`config.mk`:
```
export PLATFORM = ihp-sg13g2
export DESIGN_NAME = regfile_mp
export DESIGN_NICKNAME = d
export VERILOG_FILES = /design/src/rtl/regfile_pkg.sv /design/src/rtl/regfile_rd_port.sv /design/src/rtl/regfile_mp.sv
export SDC_FILE = /design/constraint.sdc
export NUM_CORES = 2
export LEC_CHECK = 0
export BUFFER_PORTS_ARGS = -buffer_cell sg13g2_buf_2
export CORE_ASPECT_RATIO = 0.6
export CORE_MARGIN = 24
export CORE_UTILIZATION = 39
export CTS_BUF_LIST = sg13g2_buf_2
export DETAILED_ROUTE_END_ITERATION = 7
export SYNTH_ARGS = -nofsm -noshare
export SYNTH_HDL_FRONTEND = slang
export SYNTH_SLANG_ARGS = --single-unit
```
`constraint.sdc`:
```
create_clock -name clk -period 4.6 [get_ports clk]
set_clock_uncertainty 0.2 [all_clocks]
set_input_delay 0.92 -clock clk [delete_from_list [all_inputs] [get_ports clk]]
set_output_delay 0.92 -clock clk [all_outputs]
set_load 0.01 [all_outputs]
```
`src/rtl/regfile_pkg.sv`:
```
// regfile_pkg: shared FSM state, default sizes and write priority for regfile_mp
package regfile_pkg;
    typedef enum logic {RF_CLEAR, RF_RUN} rf_state_e;
    localparam int RF_DATA_W = 32;
    localparam int RF_DEPTH = 32;
    localparam int RF_WR_PRIO_PORT = 1;
endpackage

```
`src/rtl/regfile_rd_port.sv`:
```
// regfile_rd_port: one combinational read port; REGFILE_MP_BYPASS_EN adds write forwarding
module regfile_rd_port
    import regfile_pkg::*;
#(
    parameter int DATA_W = RF_DATA_W,
    parameter int DEPTH = RF_DEPTH,
    parameter int ADDR_W = $clog2(DEPTH),
    parameter int ZERO_REG = 1
) (
    input  logic                    run_i,
    input  logic [ADDR_W-1:0]       raddr_i,
    input  logic [DEPTH*DATA_W-1:0] mem_i,
`ifdef REGFILE_MP_BYPASS_EN
    input  logic                    we0_i,
    input  logic [ADDR_W-1:0]       waddr0_i,
    input  logic [DATA_W-1:0]       wdata0_i,
    input  logic                    we1_i,
    input  logic [ADDR_W-1:0]       waddr1_i,
    input  logic [DATA_W-1:0]       wdata1_i,
`endif
    output logic [DATA_W-1:0]       rdata_o
);
    logic [DATA_W-1:0] stored;
    logic zero_hit;
    assign stored = mem_i[int'(raddr_i)*DATA_W +: DATA_W];
    assign zero_hit = (ZERO_REG != 0) && (raddr_i == '0);
`ifdef REGFILE_MP_BYPASS_EN
    // port 1 is checked first so it wins when both ports hit this address
    assign rdata_o = (!run_i || zero_hit) ? '0 :
                     (we1_i && waddr1_i == raddr_i) ? wdata1_i :
                     (we0_i && waddr0_i == raddr_i) ? wdata0_i : stored;
`else
    assign rdata_o = (!run_i || zero_hit) ? '0 : stored;
`endif
endmodule

```
`src/rtl/regfile_mp.sv`:
```
// regfile_mp: multi-port register file with hardware clear; REGFILE_MP_BYPASS_EN enables write-to-read bypass
module regfile_mp
    import regfile_pkg::*;
#(
    parameter int DATA_W = RF_DATA_W,
    parameter int DEPTH = RF_DEPTH,
    parameter int ADDR_W = $clog2(DEPTH),
    parameter int NUM_RD = 2,
    parameter int ZERO_REG = 1
) (
    input  logic                     clk,
    input  logic                     rst,
    output logic                     init_done,
    input  logic                     we0,
    input  logic [ADDR_W-1:0]        waddr0,
    input  logic [DATA_W-1:0]        wdata0,
    input  logic                     we1,
    input  logic [ADDR_W-1:0]        waddr1,
    input  logic [DATA_W-1:0]        wdata1,
    input  logic [NUM_RD*ADDR_W-1:0] raddr,
    output logic [NUM_RD*DATA_W-1:0] rdata
);
    rf_state_e state_q;
    logic [ADDR_W-1:0] clr_ptr_q, clr_ptr_d;
    logic [DATA_W-1:0] mem_q [DEPTH];
    logic [DEPTH*DATA_W-1:0] mem_flat;
    logic run, wr0_ok, wr1_ok;
    assign run = (state_q == RF_RUN);
    assign init_done = run;
    assign clr_ptr_d = clr_ptr_q + 1'b1;
    assign wr0_ok = we0 && !(ZERO_REG != 0 && waddr0 == '0);
    assign wr1_ok = we1 && !(ZERO_REG != 0 && waddr1 == '0);
    // port 1 is assigned last so it overrides port 0 on an address collision
    always_ff @(posedge clk) begin
        if (rst) begin
            state_q <= RF_CLEAR;
            clr_ptr_q <= '0;
        end else if (state_q == RF_CLEAR) begin
            mem_q[clr_ptr_q] <= '0;
            clr_ptr_q <= clr_ptr_d;
            if (clr_ptr_q == ADDR_W'(DEPTH-1)) state_q <= RF_RUN;
        end else begin
            if (wr0_ok) mem_q[waddr0] <= wdata0;
            if (wr1_ok) mem_q[waddr1] <= wdata1;
        end
    end
    for (genvar i = 0; i < DEPTH; i++) begin : g_flat
        assign mem_flat[i*DATA_W +: DATA_W] = mem_q[i];
    end
    for (genvar k = 0; k < NUM_RD; k++) begin : g_rd
        regfile_rd_port #(
            .DATA_W(DATA_W), .DEPTH(DEPTH), .ADDR_W(ADDR_W), .ZERO_REG(ZERO_REG)
        ) u_rd (
            .run_i(run),
            .raddr_i(raddr[k*ADDR_W +: ADDR_W]),
            .mem_i(mem_flat),
`ifdef REGFILE_MP_BYPASS_EN
            .we0_i(wr0_ok),
            .waddr0_i(waddr0),
            .wdata0_i(wdata0),
            .we1_i(wr1_ok),
            .waddr1_i(waddr1),
            .wdata1_i(wdata1),
`endif
            .rdata_o(rdata[k*DATA_W +: DATA_W])
        );
    end
endmodule

```
# == After elaboration in Yosys (flattened, before gate mapping) ==
# Memories as Yosys holds them, arrays and structs flattened.
# Index checks and enable logic that the tools add are counted.
# classes
reduce_logical,12
n_addsub,1
n_mux,18
n_eq_ne,1
n_shift,2
# ops
op,n
$shiftx A1024 B11 Y32,2
$mux W32,3
$reduce_or A32 Y1,1
$logic_not A5 Y1,4
$mux W1,14
$add A5 B1 Y5 const B,1
$eq A5 B5 Y1 const B,1
$mux W5,1
$logic_not A1 Y1,3
$logic_and A1 B1 Y1,2
$logic_or A1 B1 Y1,2
# word_totals
ff_bits,6
ramBits,1024
n_memories,1
elab_cells,37
# memory_table
memory,depth,width,rd,rd_ports_with_merged_regs,wr,line_no,text
mem_q,32,32,32,0,2,regfile_mp.sv:25,logic [DATA_W-1:0] mem_q [DEPTH];

# == Logic depth before layout (Yosys ltp) ==
# depth
ltp_word,9
mapped_depth,13
mapped_depth_nobuf,6

# == Cells and area by module ==
# Synthesis repeated with hierarchy kept, for this count alone.
# unflattened
hier_cells,6856
area_unflattened_um2,131664.2
# by_module_without_submodules
mod,cells_per_inst,n_inst,area_each_um2
regfile_mp,5018,1,97646.1
regfile_rd_port,919,2,17009.1

# == Worst setup path after synthesis ==
# OpenSTA, ideal clock, no wires.
# synth_path
path_type,input to output
startpoint,input raddr[7]
endpoint,output rdata[60]
setup_slack_ns,1.507
path_stages,8
required_time_ns,3.480
arrival_ns,1.973
n_path_buf,4
cell_sequence,buf_4 -> buf_4 -> buf_8 -> buf_4 -> mux4_1 -> mux4_1 -> nand2_1 -> nand2_1
# synth_via
elab_chain_len,3
word_cells_on_any_way,4
classes_between,1 x shift; 1 x mux; 2 x reduce/logical
# synth_lines
element,line_no,text
start: declaration,regfile_mp.sv:20,"input logic [NUM_RD*ADDR_W-1:0] raddr,"
"parallel branches: the longest is 2 deep, another holds $shiftx A1024 B11 Y32",n/a,
$mux W32 (*),regfile_rd_port.sv:33,assign rdata_o = (!run_i || zero_hit) ? '0 : stored;
end: declaration,regfile_mp.sv:21,output logic [NUM_RD*DATA_W-1:0] rdata
# Mark *: on every way between the ends.

# == Final worst setup path ==
# layout_path
startpoint,input raddr[2]
endpoint,output rdata[24]
# Same word-level chain as after synthesis.

==> flow_summary_export.csv <==
group,metric,value,unit
cells_and_area,fillCellCount,21000,
clocking,cts_buffers,300,
yosys,synth_comb_area_leader,"multiplexers",
power_and_ir_drop,leakagePower,13300,nW
worst_setup_path,rrSetupSlack,0.81,ns
placed_design,place_ws,0.0469,ns
global_route,grt_pass1_vias,64700,
placed_design,dp_hpwl,388000,um
power_and_ir_drop,p_clk_frac,0.238,
yosys,mappedNetlistArea,135000,um^2
yosys,synth_area_leaders,"dfrbpq_1 37%, mux4_1 13%, mux2_1 6.5%",
clocking,clock-root-buffer,"buf_2",
yosys,synth-seq-cells,1030,
detailed_routing,metal4_length,36100,um
status,status,"complete, but fails checks",
global_route,grt_first_pass_wirelength,649000,um
clocking,clkSlewWorstSetupHoldPaths,0.07,ns
worst_setup_path,endpoint_kind,"output pin",
clocking,htreeDepth,6,
timing,hold_slack,0.0933,ns
placed_design,dpl_cell_area,138000,um^2
power_and_ir_drop,p_per_area,126,nW/um^2
yosys,syn_inst,7244,
timing,setup_violations,0,
floorplan,num_io_pins,153,
timing,drv_fanout,3,
detailed_routing,metal3_length,251000,um
timing,finalSetupTns,0,ns
detailed_routing,viasPerCell,7.29,
floorplan,num_tap_cells,0,
clocking,cts.sinks,1030,
global_route,grt_max_degree,9,
detailed_routing,drc,0,
power_and_ir_drop,p_int,14.2,mW
placed_design,port_buffers,152,
floorplan,num_rows,120,
floorplan,die-area,408000,um^2
floorplan,die_height,505,um
worst_setup_path,worst-path-max-fanout,8,
yosys,ys_seq_area_frac,0.372,
worst_setup_path,r2r_end,"mem_q[24][18]$_DFFE_PP_",
detailed_routing,drtIter0Drc,6613,
power_and_ir_drop,seqPwrFrac,0.674,
timing,finalCriticalPeriod,4.38,ns
timing,finalHoldViolations,0,
power_and_ir_drop,p_switching,3.73,mW
status,violations,"fanout limit",
detailed_routing,drtPass1Iterations,5,
timing,relSlewSlack,0.412,
detailed_routing,final_antenna_net_count,0,
timing,fin_crit_sh,0.953,
global_route,grt_overflow_total,0,
yosys,synth_compound_area_frac,0.133,
cells_and_area,final_cell_mix,"1117 x buf_1, 1030 x dfrbpq_1, 1030 x tiehi",
global_route,antenna_found_initial,15,
worst_setup_path,r2r-start,"init_done$_SDFF_PP0_",
clocking,clkLatencyLatePin,0.86,ns
cells_and_area,area_growth_syn_to_layout,4.87,%
floorplan,core_area,345000,um^2
timing,rsz0062_at_grt,"false",
power_and_ir_drop,vdd_drop_max,7.20,mV
yosys,yosys_warnings,1,
worst_setup_path,worst-endpoint-arrival,3.26,ns
detailed_routing,wl_per_cell,53.0,um
worst_setup_path,r2r_cells,12,
timing,fmax,0.228,GHz
yosys,ys.flop_type,"dfrbpq_1",
worst_setup_path,crit_end,"rdata[24]",
floorplan,start_util,0.393,
worst_hold_path,min_path_type,"input port to flip-flop",
power_and_ir_drop,pwr-share-comb,0.088,
worst_setup_path,worstSetupStartpointType,"input port",
yosys,synthXorXnorAreaFrac,0.000536,
power_and_ir_drop,switching_share,0.208,
detailed_routing,wl_metal2,183000,um
timing,report.final.slew_viol_count,0,
timing,setup_slack,0.218,ns
clocking,cts_setup_buffers,0,
global_route,grt.total_usage,0.147,
yosys,avgSynthCellArea,18.7,um^2
yosys,synth_top_area_frac,0.372,
worst_setup_path,critPathKind,"input port to output pin",
worst_setup_path,crit_start,"raddr[2]",
detailed_routing,wirelength,487000,um
cells_and_area,design_area,142000,um^2
detailed_routing,dr_total_vias,67000,
flow_run,maxCapViolations,0,
cells_and_area,drive_gt1_frac,0.165,
cells_and_area,num-nets-final,9133,
yosys,synth_cell_types,43,
placed_design,gp_congestion,0.595,
floorplan,die-width,809,um
yosys,synthMuxAreaShare,0.196,
yosys,yosysTopAreaCell,"dfrbpq_1",
yosys,yosys.area_share.simple,0.174,
clocking,cts_tree,"built",
cells_and_area,final_common_cell,"buf_1",
worst_setup_path,crit_required,3.48,ns
timing,tightest_slew,1.47,ns
clocking,clockBufferDepth,4,
==> power groups by stage <==
stage | registers (mW) | clock network (mW) | logic [mW]
floorplan | 12.3 | 0 | 1.15
global placement | 12.4 | 0 | 1.48
detailed placement | 12.4 | 0 | 1.49
CTS | 12.1 | 4.03 | 1.50
global route | 12.1 | 4.48 | 1.62
finish | 12.1 | 4.27 | 1.58
==> state kept, by name (all words and copies together), names as in the netlist <==
| signal | flops |
|---|---|
| mem_q | 1024 |
| init_done | 1 |
| clr_ptr_q | 5 |
==> layer usage <==
metal / share of wire / global-route usage / up-vias
Metal1: - / - / 30000
Metal2: 0.37 / 0.274 / 32100
Metal5: 0.037 / 0.0172 / -
Metal3: 0.51 / 0.280 / 4344
Metal4: 0.074 / 0.0131 / 590
==> cell type report <==
type,count,area (um^2),share of cell area
clock buffer,329,2980,0.0210
antenna,19,103,0.000728
tie,1030,7480,0.0526
clock inverter,106,604,0.00425
timing repair buffer,1470,11800,0.0830
multi-input combinational,5156,68300,0.481
sequential,1030,50500,0.355
inverter,57,321,0.00226
==> stage by stage <==
stage	std cells	power (mW)	utilization
2_1_floorplan	8273	13.5	-
3_3_place_gp	8722	13.8	0.400
3_5_place_dp	8722	13.8	0.400
4_1_cts	9158	17.6	0.410
5_1_grt	9185	18.2	0.412
6_report	9197	18.0	0.412
==> cell usage after synthesis, drive strengths merged, types with 90 or more instances <==
| library cell | n |
|---|---|
| a21oi | 863 |
| a22oi | 285 |
| and2 | 90 |
| buf | 1000 |
| dfrbpq | 1030 |
| mux2 | 482 |
| mux4 | 468 |
| nand2 | 819 |
| nand3 | 209 |
| nor2 | 536 |
| nor3 | 591 |
| o21ai | 516 |
==> worst min path at each step <==
stage	startpoint	endpoint	cells after the start
detailed placement	mem_q[0][20]$_DFFE_PP_	mem_q[0][20]$_DFFE_PP_	1
floorplan	mem_q[0][1]$_DFFE_PP_	mem_q[0][1]$_DFFE_PP_	1
finish	wdata1[29]	mem_q[24][29]$_DFFE_PP_	3
CTS	rst	init_done$_SDFF_PP0_	2
global route	wdata1[29]	mem_q[24][29]$_DFFE_PP_	3
global placement	mem_q[0][4]$_DFFE_PP_	mem_q[0][4]$_DFFE_PP_	1
==> what timing repair did <==
item | 4_1_cts | 5_1_grt
setup endpoints to repair | 0 | 2
gates resized for setup | 0 | 2
endpoints found under the hold margin | 1 | 57
hold buffers | 1 | 20
==> kinds of logic after synthesis <==
family | after synthesis
compound gates | 1731
simple gates | 2470
mux | 950
xor+xnor | 5
other cells | 1
flops | 1030
buf+inv | 1057
==> critical path: stages <==
cell and delay (ns):
buf_2 0.16, buf_2 0.23, buf_1 0.42, buf_1 0.29, buf_1 0.35, mux4_1 0.32
mux4_1 0.20, a22oi_1 0.16, inv_1 0.10, buf_2 0.10
No activity file was read; power rests on OpenSTA's default activity.
